`src/rtl/puf_pkg.sv`:
```
// Shared definitions for the PUF response sequencer: default widths,
// timeout budget and the sequencer state encoding.
package puf_pkg;

    localparam int CNT_W_DEF   = 22;
    localparam int TIMEOUT_DEF = 4096;

    typedef enum logic [2:0] {
        S_IDLE,
        S_CLEAR,
        S_RUN,
        S_COMPARE,
        S_DONE
    } state_t;

endpackage

```
`src/rtl/puf_pair_compare.sv`:
```
// Combinational comparison of one oscillator pair: response bit is A faster
// than B, and the bit is flagged stable when the counts differ by MARGIN or more.
module puf_pair_compare #(
    parameter int CNT_W  = 22,
    parameter int MARGIN = 8
) (
    input  logic [CNT_W-1:0] count_a,
    input  logic [CNT_W-1:0] count_b,
    output logic             bit_val,
    output logic             stable
);

    localparam logic [CNT_W-1:0] MARGIN_C = CNT_W'(MARGIN);

    logic             a_gt_b;
    logic [CNT_W-1:0] diff;

    // Subtract the smaller from the larger so the distance never wraps.
    always_comb begin
        a_gt_b  = count_a > count_b;
        diff    = a_gt_b ? (count_a - count_b) : (count_b - count_a);
        bit_val = a_gt_b;
        stable  = diff >= MARGIN_C;
    end

endmodule

```
`src/rtl/puf_response_sequencer.sv`:
```
// Steps through RESP_W challenges, runs both ring-oscillator counters for one
// window per challenge, and assembles the response word plus stability mask.
module puf_response_sequencer
    import puf_pkg::*;
#(
    parameter int CNT_W   = CNT_W_DEF,
    parameter int RESP_W  = 16,
    parameter int CHAL_W  = 4,
    parameter int MARGIN  = 8,
    parameter int TIMEOUT = TIMEOUT_DEF
) (
    input  logic              clk,
    input  logic              reset,
    input  logic              start,
    input  logic [CNT_W-1:0]  count_a,
    input  logic [CNT_W-1:0]  count_b,
    input  logic              finished_a,
    input  logic              finished_b,
    output logic [CHAL_W-1:0] challenge,
    output logic              cnt_enable,
    output logic              cnt_reset,
    output logic [RESP_W-1:0] resp_data,
    output logic [RESP_W-1:0] resp_mask,
    output logic              resp_valid,
    input  logic              resp_ready,
    output logic              busy,
    output logic              error
);

    localparam int TMR_W = $clog2(TIMEOUT + 1);

    state_t            state, state_nx;
    logic [CHAL_W-1:0] index;
    logic              fin_a_q, fin_b_q;
    logic [TMR_W-1:0]  tmr;
    logic              both_fin, timed_out, last_bit;
    logic              cmp_bit, cmp_stable;

    puf_pair_compare #(
        .CNT_W  (CNT_W),
        .MARGIN (MARGIN)
    ) u_cmp (
        .count_a (count_a),
        .count_b (count_b),
        .bit_val (cmp_bit),
        .stable  (cmp_stable)
    );

    // A pulse on either finished line counts even if the other arrives later.
    assign both_fin  = (fin_a_q | finished_a) & (fin_b_q | finished_b);
    assign timed_out = tmr == TMR_W'(TIMEOUT - 1);
    assign last_bit  = index == CHAL_W'(RESP_W - 1);
    assign challenge = index;

    // NOTE: every output gets a default before the case so no latch is inferred.
    always_comb begin
        state_nx   = state;
        cnt_reset  = 1'b0;
        cnt_enable = 1'b0;
        resp_valid = 1'b0;
        busy       = 1'b1;
        case (state)
            S_IDLE: begin
                cnt_reset = 1'b1;
                busy      = 1'b0;
                if (start) state_nx = S_CLEAR;
            end
            S_CLEAR: begin
                cnt_reset = 1'b1;
                state_nx  = S_RUN;
            end
            S_RUN: begin
                cnt_enable = 1'b1;
                if (both_fin)       state_nx = S_COMPARE;
                else if (timed_out) state_nx = S_IDLE;
            end
            S_COMPARE: begin
                state_nx = last_bit ? S_DONE : S_CLEAR;
            end
            S_DONE: begin
                cnt_reset  = 1'b1;
                resp_valid = 1'b1;
                if (resp_ready) state_nx = S_IDLE;
            end
            default: state_nx = S_IDLE;
        endcase
    end

    // NOTE: registered state uses non-blocking assignments only, so every
    // branch below sees the values from before this edge.
    always_ff @(posedge clk) begin
        if (reset) begin
            state     <= S_IDLE;
            index     <= '0;
            fin_a_q   <= 1'b0;
            fin_b_q   <= 1'b0;
            tmr       <= '0;
            resp_data <= '0;
            resp_mask <= '0;
            error     <= 1'b0;
        end else begin
            state <= state_nx;
            case (state)
                S_IDLE: begin
                    if (start) begin
                        index     <= '0;
                        error     <= 1'b0;
                        resp_data <= '0;
                        resp_mask <= '0;
                    end
                end
                S_CLEAR: begin
                    fin_a_q <= 1'b0;
                    fin_b_q <= 1'b0;
                    tmr     <= '0;
                end
                S_RUN: begin
                    fin_a_q <= fin_a_q | finished_a;
                    fin_b_q <= fin_b_q | finished_b;
                    tmr     <= tmr + TMR_W'(1);
                    if (!both_fin && timed_out) begin
                        error <= 1'b1;
                        index <= '0;
                    end
                end
                S_COMPARE: begin
                    resp_data[index] <= cmp_bit;
                    resp_mask[index] <= cmp_stable;
                    if (!last_bit) index <= index + CHAL_W'(1);
                end
                S_DONE: begin
                    if (resp_ready) index <= '0;
                end
                default: ;
            endcase
        end
    end

endmodule

```
`config.mk`:
```
export PLATFORM = ihp-sg13g2
export DESIGN_NAME = puf_response_sequencer
export DESIGN_NICKNAME = d
export VERILOG_FILES = /design/src/rtl/puf_pkg.sv /design/src/rtl/puf_pair_compare.sv /design/src/rtl/puf_response_sequencer.sv
export SDC_FILE = /design/constraint.sdc
export NUM_CORES = 1
export LEC_CHECK = 0
export ABC_CLOCK_PERIOD_IN_PS = 6720
export BUFFER_PORTS_ARGS = -buffer_cell sg13g2_buf_4
export CAP_MARGIN = 25
export CORE_UTILIZATION = 60
export DETAILED_ROUTE_END_ITERATION = 12
export PLACE_DENSITY = 0.9
export SYNTH_ARGS = -nofsm -noshare
export SYNTH_HDL_FRONTEND = slang
export SYNTH_SLANG_ARGS = --single-unit
```
`constraint.sdc`:
```
create_clock -name clk -period 6.72 [get_ports clk]
set_input_delay 1.008 -clock clk [delete_from_list [all_inputs] [get_ports clk]]
set_output_delay 1.008 -clock clk [all_outputs]
set_load 0.02 [all_outputs]
```
==> Yosys cells after proc, flatten, opt, wreduce, memory -nomap -nowiden <==
Cells that the tools add are included.
{ "totals": {"reg_bits": 55, "in_bits": 50, "out_inout_bits": 41} }
{ "classes": {"add_sub_neg": 4, "n_lt_le_gt_ge": 4, "eq_ne": 11, "n_mux": 29, "bitwise_logic": 3, "reduce_logical": 13} }
{ "ops": {"columns": ["op", "count"], "rows": [
  ["$pmux 16 s2", 2],
  ["$sub 22x22->22", 2],
  ["$bwmux 16", 2],
  ["$pmux 13 s2", 1],
  ["$ge 22x4->1 const B", 1],
  ["$gt 22x22->1", 1],
  ["$mux 22", 1],
  ["$mux 16", 1],
  ["$mux 4", 4],
  ["$pmux 4 s4", 1],
  ["$mux 3", 5],
  ["$pmux 3 s5", 1],
  ["$add 13x1->13 const B", 1],
  ["$eq 13x12->1 const B", 1],
  ["$ne 2x2->1 const B", 4],
  ["$mux 1", 7],
  ["$eq 3x2->1 const B", 2],
  ["$pmux 1 s2", 3],
  ["$reduce_and 3->1", 2],
  ["$reduce_bool 2->1", 3],
  ["$lt 4x5->1 const B", 1],
  ["$reduce_and 5->1", 1],
  ["$add 4x1->4 const B", 1],
  ["$demux 1 s4", 1],
  ["other kinds (13)", 15]
]} }

==> Longest topological paths before layout <==
Gate-level depths: netlist of the first run.
{ "logic_depth": {"word_depth": 6, "depth_mapped": 17, "mapped_depth_nobuf": 12} }

==> Modules after synthesis <==
A second synthesis of the first run with hierarchy kept.
{ "hier_totals": {"hier_cells": 845, "hier_area_um2": 10468.7} }
{ "modules_own_cells": {"columns": ["module", "n_inst", "cells_each", "area_each_um2", "seq_area_each_um2"], "rows": [
  ["puf_response_sequencer", 1, 383, 5784.1, 2694.4],
  ["puf_pair_compare", 1, 462, 4684.6, 0.0]
]} }

==> Least setup slack after synthesis of the first run <==
No wires, ideal clock.
{ "synth_path": {"path_type": "input port to flip-flop", "from": "in count_b[5]", "to": "reg resp_mask[4]", "arrival_time_ns": 3.131, "t_required_ns": 6.580, "slack_ns": 3.450, "cell_stages": 16, "path_buffers": 4, "cell_sequence": "buf_16 > xnor2_1 > nand4_1 > nor4_2 > a21oi_2 > and4_2 > a221oi_1 > buf_8 > mux2_1 > a22oi_1 > nand3_1 > nor4_1 > and4_1 > buf_8 > buf_16 > a221oi_1"} }
{ "synth_between": {"elab_chain_len": 5, "elab_cells_between_ends": 7, "classes_between": "2 x add/sub; 2 x order compare; 3 x mux"} }
{ "synth_rtl": {"columns": ["item", "line", "text"], "rows": [
  ["start, declared", "puf_response_sequencer.sv:16", "input logic [CNT_W-1:0] count_b,"],
  ["$sub 22x22->22 or $gt 22x22->1 (tied branches)", "puf_pair_compare.sv:21, puf_pair_compare.sv:20", null],
  ["$mux 22 (*)", "puf_pair_compare.sv:21", "diff = a_gt_b ? (count_a - count_b) : (count_b - count_a);"],
  ["$ge 22x4->1 (*)", "puf_pair_compare.sv:23", "stable = diff >= MARGIN_C;"],
  ["$bwmux 16 (*)", "puf_response_sequencer.sv:128", "resp_mask[index] <= cmp_stable;"],
  ["$pmux 16 s2 (*)", "puf_response_sequencer.sv:103", "case (state)"],
  ["end signal, assigned by index", "puf_response_sequencer.sv:128", null],
  ["end, declared", "puf_response_sequencer.sv:23", "output logic [RESP_W-1:0] resp_mask,"]
]} }
Every way passes the cells marked *; elsewhere a longest branch is shown, timed or not.
A chain may end at the register's enable or synchronous reset.

==> Worst setup path after layout of the first run <==
{ "layout_path": {"from": "in count_a[8]", "to": "reg resp_mask[8]"} }
{ "layout_between": {"elab_chain_len": 5, "elab_cells_between_ends": 7, "classes_between": "2 x add/sub; 2 x order compare; 3 x mux"} }
{ "layout_rtl": {"columns": ["item", "line", "text"], "rows": [
  ["start, declared", "puf_response_sequencer.sv:15", "input logic [CNT_W-1:0] count_a,"],
  ["$sub 22x22->22 or $gt 22x22->1 (tied branches)", "puf_pair_compare.sv:21, puf_pair_compare.sv:20", null],
  ["$mux 22 (*)", "puf_pair_compare.sv:21", null],
  ["$ge 22x4->1 (*)", "puf_pair_compare.sv:23", null],
  ["$bwmux 16 (*)", "puf_response_sequencer.sv:128", null],
  ["$pmux 16 s2 (*)", "puf_response_sequencer.sv:103", null]
]} }
Marks and branches as above.

==> impl_metrics.py, run 1 <==
metrics = {
    "floorplanning": {
        "die_area_um2": 28200,
        "fp.dieH_um": 168,
        "die_x_um": 168,
        "io_pins": 91,
        "nWellTaps": 0,
        "num_rows": 34,
        "core_area_um2": 17000,
        "start_util_pct": 62.4,
    },
    "grt": {
        "grt_pass1_wl_mm": 36.9,
        "grt_use_total_pct": 10.8,
        "overflow": 0,
        "grt_pass1_vias": 6130,
        "antenna_found_initial": 0,
        "grt_max_degree": 9,
    },
    "drt": {
        "final_antenna_net_count": 0,
        "drc": 0,
        "vias_per_cell": 6.64,
        "vias": 6485,
        "wl_per_cell_um": 23.3,
        "firstDrtPassIters": 5,
        "drt_iter0_markers": 628,
        "postRouteWirelength_mm": 22.8,
    },
    "layout": {
        "regArea_um2": 2690,
        "area_growth_pct": 12.1,
        "fillCellCount": 903,
        "antenna_cells": 0,
        "layout_common_cells": "99 x a21oi_1, 99 x buf_4, 85 x nor2_1",
        "post_route_cells_drive_above_1_share_pct": 11.2,
        "multi_input_area_um2": 6830,
        "nets": 1027,
    },
    "critical_path": {
        "path_class": "in -> reg",
        "critPathMaxStageDelay_ps": 430,
        "path_common_cell": "buf_1",
        "start_kind": "input pin",
        "path_cells": "buf_4, xnor2_1, nand4_1, nor4_2, a21oi_2, and4_2, a221oi_1, buf_1, buf_1, mux2_1, a22oi_1, nand3_1, nor4_1, and4_1, buf_1, a221oi_1",
        "slowest_stage": "a221oi_1",
        "critPathRequiredTime_ps": 6820,
        "cp_max_fo": 8,
        "cp.arrival_ps": 4200,
        "endpoint_kind": "register",
    },
    "cts": {
        "cts_sinks": 55,
        "clkSlewWorstSetupHoldPaths_ps": 50,
        "cts.repair.resized": 0,
        "cts_tree": "built",
        "cts_buffers": 9,
        "htreeDepth": 3,
        "post-cts-setup-buffers": 0,
        "root_buffer": "buf_4",
        "clock_latency_ps": 230,
        "clk_path_buf_depth": 2,
        "cts_hold_buf": 0,
    },
    "timing": {
        "max_freq_mhz": 244,
        "setup_slack_ps": 2620,
        "slew_violations": 0,
        "layout_min_cycle_time_ps": 4100,
        "setup_violations": 0,
        "worst_pin_slew_ps": 528,
        "fin_tns_setup_ps": 0,
        "period_share_pct": 61.0,
        "final-hold-violation-count": 0,
        "fin_skew_ps": 3.18,
        "relSlewSlack_pct": 78.9,
        "drv_fanout": 0,
        "rsz0062_at_grt": "no",
    },
    "logic_synthesis": {
        "netlist.area_leader.share_pct": 25.4,
        "yosysWarnings": 1,
        "synth_top_cell_by_area": "dfrbpq_1",
        "ys_types": 39,
        "ys.flop_type": "dfrbpq_1",
        "synth_area_leaders": "dfrbpq_1 25%, a21oi_1 8.5%, a221oi_1 6.4%, nor2_1 5.8%, o21ai_1 5.7%",
        "seq_area_frac_synth_pct": 25.4,
        "postSynthCellCount": 854,
        "synth_seq_cells": 55,
        "syn_avg_cell_area_um2": 12.4,
        "mappedNetlistArea_um2": 10600,
    },
    "place": {
        "io_buffers": 90,
        "place_ws_ps": 2460,
        "gp_congestion": 0.512,
        "dp_hpwl_mm": 18.8,
    },
    "run": {
        "maxCapViolCount": 0,
    },
    "power": {
        "leakage_uw": 0.369,
        "peakVddDrop_uv": 985,
        "cellPowerDensity_nw_per_um2": 65.9,
    },
    "status": {
        "outcome": "completed",
    },
    "hold_path": {
        "hold_path_class": "reg -> reg",
    },
}
-- cell families after synthesis --
family / share of synthesized area [%]
compound gates: 24.2
xor+xnor: 4.65
buf+inv: 10.2
flops: 25.4
mux: 0.871
other cells: 0.0683
simple gates: 34.6
-- metal layers --
metal	global-route usage, %	vias to the layer above	wire, um
Metal1	-	3248	-
Metal2	29.1	2968	11500
Metal3	15.5	264	9590
Metal4	0.307	5	1590
Metal5	0	-	43
-- synthesized netlist by cell type, drive strengths merged (12+ instances only) --
| cell | count |
|---|---|
| a21oi | 102 |
| nor2 | 85 |
| buf | 69 |
| nand2 | 68 |
| o21ai | 67 |
| dfrbpq | 55 |
| a221oi | 47 |
| inv | 47 |
| nor2b | 40 |
| nand2b | 32 |
| nand3b | 30 |
| nor3 | 26 |
| nand3 | 24 |
| xnor2 | 24 |
| and3 | 21 |
| and2 | 19 |
| a22oi | 15 |
| a21o | 14 |
| or3 | 14 |
| nand4 | 12 |
-- final timing paths --
kind | startpoint | endpoint | slack (ps) | cells after the start
hold reg to reg | resp_data[8]$_SDFFE_PP0P_ | resp_data[8]$_SDFFE_PP0P_ | 320 | 2
setup / recovery | count_a[8] | resp_mask[8]$_SDFFE_PP0P_ | 2620 | 16
hold / removal | resp_data[8]$_SDFFE_PP0P_ | resp_data[8]$_SDFFE_PP0P_ | 320 | 2
setup reg to reg | tmr[0]$_SDFFE_PP0P_ | challenge[3]$_SDFFE_PP0P_ | 4730 | 11
-- sequential cells by signal, summed over array words and instances, names as in the netlist --
| name | count |
|---|---|
| resp_data | 16 |
| resp_mask | 16 |
| tmr | 13 |
| challenge | 4 |
| state | 3 |
| error | 1 |
| fin_a_q | 1 |
| fin_b_q | 1 |
-- area by class of cell --
| cell class | instances | share of cell area (%) |
|---|---|---|
| Timing Repair Buffer | 129 | 13.3 |
| Inverter | 47 | 2.15 |
| Sequential cell | 55 | 22.6 |
| Tie cell | 55 | 3.35 |
| Clock buffer | 9 | 1.10 |
| Multi-Input combinational cell | 680 | 57.4 |
| Clock inverter | 1 | 0.0457 |
-- worst max-delay path, delay by kind of cell --
kind | cells | cell delay [ps]
mux | 1 | 190
buf+inv | 4 | 750
compound gates | 4 | 770
xor+xnor | 1 | 250
simple gates | 6 | 1220
-- per-stage QoR --
| step | hold WS (ps) | cells | util, % | power (uW) | cell area (um2) |
|---|---|---|---|---|---|
| after floorplan | 288 | 908 | - | 619 | 11000 |
| after detailed placement | 307 | 966 | 69.1 | 668 | 11800 |
| final | 321 | 976 | 69.9 | 785 | 11900 |
| after CTS | 321 | 976 | 69.9 | 783 | 11900 |
| after global placement | 303 | 966 | 69.1 | 666 | 11800 |
| after global routing | 338 | 976 | 69.9 | 819 | 11900 |
-- power by group --
group          switching, uW  total [uW]  internal (uW)
combinational            134         220           85.3
sequential              2.18         447            445
clock                   67.7         118           49.9
Power figures use the tool's default switching activity.
==> inputs of run 2 (changes only) <==
ABC_AREA = 1   (was unset)
ABC_CLOCK_PERIOD_IN_PS = 3750   (was 6720)
CORE_UTILIZATION = 53   (was 60)
PLACE_DENSITY = 0.86   (was 0.9)
clock period = 3.75 ns   (was 6.72 ns; I/O delays follow)
==> impl_metrics.py, run 2 <==
metrics = {
    "power": {
        "cellPowerDensity_nw_per_um2": 133,
        "leakage_uw": 0.403,
        "peakVddDrop_uv": 3400,
        "finalPower_uw": 1440,
    },
    "grt": {
        "overflow": 0,
        "grt_max_degree": 9,
        "antenna_found_initial": 0,
        "grt_pass1_wl_mm": 29.9,
        "grt_pass1_vias": 5151,
        "grt_use_total_pct": 8.93,
    },
    "floorplanning": {
        "start_util_pct": 54.2,
        "die_x_um": 166,
        "core_area_um2": 16700,
        "nWellTaps": 0,
        "fp.dieH_um": 166,
        "num_rows": 34,
        "io_pins": 91,
        "die_area_um2": 27500,
    },
    "cts": {
        "clock_latency_ps": 230,
        "clkSlewWorstSetupHoldPaths_ps": 50,
        "cts_hold_buf": 0,
        "root_buffer": "buf_4",
        "cts_buffers": 9,
        "cts_tree": "built",
        "htreeDepth": 3,
        "post-cts-setup-buffers": 0,
        "cts.repair.resized": 0,
        "cts_sinks": 55,
        "clk_path_buf_depth": 2,
    },
    "critical_path": {
        "critPathMaxStageDelay_ps": 250,
        "critPathLaunch": "count_a[2]",
        "cp.arrival_ps": 2830,
        "critPathRequiredTime_ps": 3860,
        "start_kind": "input pin",
        "endpoint_kind": "register",
        "cp_max_fo": 8,
        "slowest_stage": "buf_1",
        "path_common_cell": "nand2_2",
        "r2r-start": "tmr[0]$_SDFFE_PP0P_",
        "path_class": "in -> reg",
    },
    "logic_synthesis": {
        "synth_seq_cells": 55,
        "synth_comb_area_leader": "simple AND/OR/NAND/NOR gates",
        "yosys.area_share.simple_pct": 43.7,
        "ys_top_cells_by_count": "184 x nand2_1, 127 x inv_1, 93 x nor2_1, 64 x a21oi_1, 60 x nand3_1",
        "mappedNetlistArea_um2": 9060,
        "synth_compound_area_share_pct": 13.8,
        "seq_area_frac_synth_pct": 29.8,
        "ys.flop_type": "dfrbpq_1",
        "yosysMostFrequentCell": "nand2_1",
        "syn_avg_cell_area_um2": 11.1,
        "synth_top_cell_by_area": "dfrbpq_1",
        "postSynthCellCount": 819,
        "ys_types": 29,
        "synthXorXnorAreaFrac_pct": 0.962,
        "yosysWarnings": 1,
        "synth_area_leaders": "dfrbpq_1 30%, nand2_1 15%, inv_1 7.6%, nor2_1 7.5%, a21oi_1 6.4%",
        "synthMuxAreaShare_pct": 0,
        "netlist.area_leader.share_pct": 29.8,
    },
    "layout": {
        "reg_top3": "resp_data x16, resp_mask x16, tmr x13",
        "area_growth_pct": 19.8,
        "utilization_pct": 64.9,
        "final_common_cell": "nand2_1",
        "nets": 1030,
        "layout_common_cells": "184 x nand2_1, 128 x inv_1, 99 x buf_4",
        "post_route_cells_drive_above_1_share_pct": 23.1,
        "antenna_cells": 0,
    },
    "timing": {
        "drv_fanout": 0,
        "rsz0062_at_grt": "no",
        "worst_pin_slew_ps": 295,
        "relSlewSlack_pct": 88.2,
        "fin_tns_setup_ps": 0,
        "fin_skew_ps": 5.09,
        "slew_violations": 0,
        "final-hold-violation-count": 0,
        "max_freq_mhz": 369,
        "layout_min_cycle_time_ps": 2710,
        "setup_violations": 0,
        "period_share_pct": 72.4,
    },
    "hold_path": {
        "min_from": "error$_SDFFE_PP0P_",
        "hold_path_class": "reg -> reg",
    },
    "drt": {
        "final_antenna_net_count": 0,
        "postRouteWirelength_mm": 18.0,
        "wl_per_cell_um": 18.4,
        "firstDrtPassIters": 5,
        "vias_per_cell": 5.25,
        "route.metal4.wl_um": 627,
        "wl_metal2_mm": 9.94,
        "wl_metal3_mm": 7.44,
        "vias": 5143,
        "drt_iter0_markers": 339,
        "drc": 0,
    },
    "place": {
        "dp_hpwl_mm": 15.4,
        "gp_congestion": 0.510,
        "io_buffers": 90,
    },
    "status": {
        "outcome": "completed",
    },
    "run": {
        "maxCapViolCount": 0,
    },
}
## run 2: worst paths after layout
check / endpoint / slack (ps) / cells after the start
worst min-delay path: error$_SDFFE_PP0P_ / 290 / 2
worst max-delay path: resp_mask[12]$_SDFFE_PP0P_ / 1040 / 29
worst max register to register: error$_SDFFE_PP0P_ / 1700 / 26
worst min register to register: error$_SDFFE_PP0P_ / 290 / 2
## run 2: worst max-delay path, delay by kind of cell
family,cells,cell delay [ps]
AND/OR/NAND/NOR,23,1470
buffers and inverters,4,560
AO/OA/AOI/OAI,2,240
## run 2: area by class of cell
type / count / area, um2
tie cells: 55 / 399
repair buffers: 115 / 1490
multi-input cells: 597 / 5290
clock buffers: 9 / 131
flip-flops and latches: 55 / 2690
clock inverters: 1 / 5.44
inverters: 147 / 844
fillers: 975 / 5870
## run 2: layer usage
metal	up-vias	part of all wire, %	GRT usage [%]
Metal1	2849	-	-
Metal2	2168	55	23.8
Metal3	126	41	13.1
Metal4	0	3.5	0
Metal5	-	0	0
## run 2: stage by stage
step	std cells	hold slack (ps)	area [um2]	setup WS (ps)
2_1_floorplan	873	286	9450	1470
3_3_place_gp	969	278	10700	909
3_5_place_dp	969	281	10700	822
4_1_cts	979	297	10900	1070
5_1_grt	979	318	10900	825
6_report	979	294	10900	1040
## run 2: kinds of logic after synthesis
family | Yosys count
xor+xnor | 6
buf+inv | 166
flops | 55
simple gates | 468
compound gates | 123
other cells | 1
## run 2: report_power, final
group	total (uW)	internal (uW)	switching (uW)
logic	408	153	254
registers	818	811	7.78
clock network	213	89.5	123
==> inputs of run 3 (changes only) <==
ABC_AREA = 0   (was 1)
ABC_CLOCK_PERIOD_IN_PS = 2400   (was 3750)
CORE_UTILIZATION = 55   (was 53)
PLACE_DENSITY = 0.87   (was 0.86)
clock period = 2.4 ns   (was 3.75 ns; I/O delays follow)
==> impl_metrics.py, run 3 (synthesis results as in run 1) <==
metrics = {
    "critical_path": {
        "critPathRequiredTime_ps": 2430,
        "r2r-start": "tmr[0]$_SDFFE_PP0P_",
        "endpoint_kind": "register",
        "start_kind": "input pin",
        "reg2regPathDepth": 11,
        "reg2reg_slack_ps": 320,
        "cp_max_fo": 7,
        "path_class": "in -> reg",
        "rr_endpoint": "challenge[3]$_SDFFE_PP0P_",
        "cp.arrival_ps": 2590,
    },
    "power": {
        "pwr-share-comb_pct": 31.6,
        "leakage_uw": 0.396,
        "peakVddDrop_uv": 4710,
        "pwr-share-clk_pct": 19.1,
        "switching_power_uw": 662,
        "p_sw_share_pct": 25.9,
        "seqPwrFrac_pct": 49.3,
        "cellPowerDensity_nw_per_um2": 184,
        "internal_power_uw": 1890,
    },
    "cts": {
        "cts_hold_buf": 0,
        "root_buffer": "buf_8",
        "cts_buffers": 9,
        "cts_sinks": 55,
        "clkSlewWorstSetupHoldPaths_ps": 30,
        "cts_tree": "built",
        "htreeDepth": 3,
        "clk_path_buf_depth": 2,
        "clock_latency_ps": 180,
    },
    "timing": {
        "rsz0062_at_grt": "yes",
        "hold_slack_ps": 318,
        "drv_fanout": 0,
        "period_share_pct": 106,
        "max_freq_mhz": 392,
        "final-hold-violation-count": 0,
        "fin_skew_ps": 5.18,
        "setup_violations": 16,
        "slew_violations": 0,
        "worst_pin_slew_ps": 325,
        "setup_slack_ps": -151,
        "layout_min_cycle_time_ps": 2550,
        "relSlewSlack_pct": 87.0,
    },
    "place": {
        "gp_congestion": 0.561,
        "dp_hpwl_mm": 22.2,
        "io_buffers": 90,
        "dp.cells": 1166,
    },
    "drt": {
        "vias_per_cell": 6.27,
        "drt_iter0_markers": 740,
        "final_antenna_net_count": 0,
        "drc": 0,
        "postRouteWirelength_mm": 27.1,
        "wl_per_cell_um": 22.8,
        "vias": 7484,
        "firstDrtPassIters": 5,
    },
    "grt": {
        "overflow": 0,
        "grt_pass1_wl_mm": 42.6,
        "antenna_found_initial": 0,
        "grt_use_total_pct": 11.6,
        "grt_max_degree": 9,
        "grt_pass1_vias": 6908,
    },
    "layout": {
        "fin_cells": 1193,
        "post_route_cells_drive_above_1_share_pct": 13.6,
        "reg_top3": "resp_data x16, resp_mask x16, tmr x13",
        "layout_common_cells": "214 x buf_1, 97 x a21oi_1, 89 x buf_4",
        "nets": 1244,
        "final_common_cell": "buf_1",
        "antenna_cells": 0,
        "area_growth_pct": 31.0,
    },
    "floorplanning": {
        "fp.dieH_um": 174,
        "die_x_um": 174,
        "die_area_um2": 30300,
        "core_area_um2": 18900,
        "io_pins": 91,
        "nWellTaps": 0,
        "num_rows": 36,
        "start_util_pct": 56.3,
    },
    "status": {
        "failed_checks": "setup timing",
        "outcome": "finished, violations left",
    },
    "hold_path": {
        "hold_end": "resp_data[6]$_SDFFE_PP0P_",
        "hold_path_class": "reg -> reg",
        "min_from": "resp_data[6]$_SDFFE_PP0P_",
        "hold_depth": 2,
    },
    "run": {
        "maxCapViolCount": 0,
    },
}
==> run 3: changes by cell type in the layout (fill, tap and decap cells not counted), sizes merged, moves of 20 or more <==
cell | before | now
buf | 124 | 355
nand2 | 235 | 68
inv | 148 | 48
nor2 | 127 | 85
a221oi | 8 | 47
o21ai | 29 | 67
nand3 | 60 | 24
nand3b | 3 | 30
a21oi | 76 | 102
nor2b | 17 | 40
and3 | 0 | 21
xnor2 | 4 | 24
==> run 3: worst max-delay path: stages <==
cell,delay (ps)
buf_4,70
xnor2_1,110
nand4_1,260
nor3_1,180
a21oi_2,100
and4_2,120
a221oi_1,170
buf_2,170
mux2_1,180
a22oi_1,110
nand3_1,140
nor4_2,180
and4_2,260
buf_8,110
a221oi_1,60
==> run 3: layout make-up <==
cell class	instances	area [um2]
timing repair buffer	346	3450
inverter	47	256
clock buffer	9	212
sequential	55	2690
clock inverter	1	5.44
multi-input combinational	680	6900
tie	55	399
fill	912	4960
==> run 3: how the worst max path moves through the flow <==
stage,start,endpoint,cells after the start
6_report,count_b[14],resp_mask[15]$_SDFFE_PP0P_,15
3_3_place_gp,count_a[11],resp_mask[9]$_SDFFE_PP0P_,16
5_1_grt,count_a[7],resp_mask[8]$_SDFFE_PP0P_,17
4_1_cts,count_a[0],resp_mask[9]$_SDFFE_PP0P_,18
2_1_floorplan,count_b[5],resp_mask[4]$_SDFFE_PP0P_,16
3_5_place_dp,count_a[0],resp_mask[6]$_SDFFE_PP0P_,16
==> run 3: what timing repair did <==
| action | 4_1_cts | 5_1_grt |
|---|---|---|
| resized for setup | 8 | 28 |
| pin swaps | 11 | 27 |
| endpoints found under the setup margin | 16 | 17 |
| cloned | 0 | 0 |
| setup buffers | 10 | 9 |
==> run 3: per-layer routing <==
| metal | vias to the layer above | track usage, % | wire (um) |
|---|---|---|---|
| Metal4 | 6 | 0.567 | 2490 |
| Metal3 | 490 | 16.0 | 10700 |
| Metal5 | - | 0 | 26 |
| Metal2 | 3289 | 32.0 | 13900 |
| Metal1 | 3699 | - | - |
==> run 3: power groups by stage <==
| stage | Sequential, uW | Combinational (uW) | Clock (uW) |
|---|---|---|---|
| after CTS | 1260 | 738 | 497 |
| final | 1260 | 807 | 489 |
| after global placement | 1270 | 699 | 0 |
| after detailed placement | 1270 | 720 | 0 |
| after floorplan | 1270 | 466 | 0 |
| after global routing | 1260 | 877 | 532 |
==> run 3: per-stage QoR <==
stage	area [um2]	total power [uW]	setup slack [ps]	utilization, %	setup TNS [ps]
final	13900	2560	-151	73.7	-2260
after global routing	13900	2670	-250	73.7	-3730
after CTS	13600	2490	6.92	72.3	0
after detailed placement	13300	1990	-251	70.5	-3600
after global placement	13300	1970	-181	70.5	-2580
after floorplan	11000	1730	-202	-	-2810
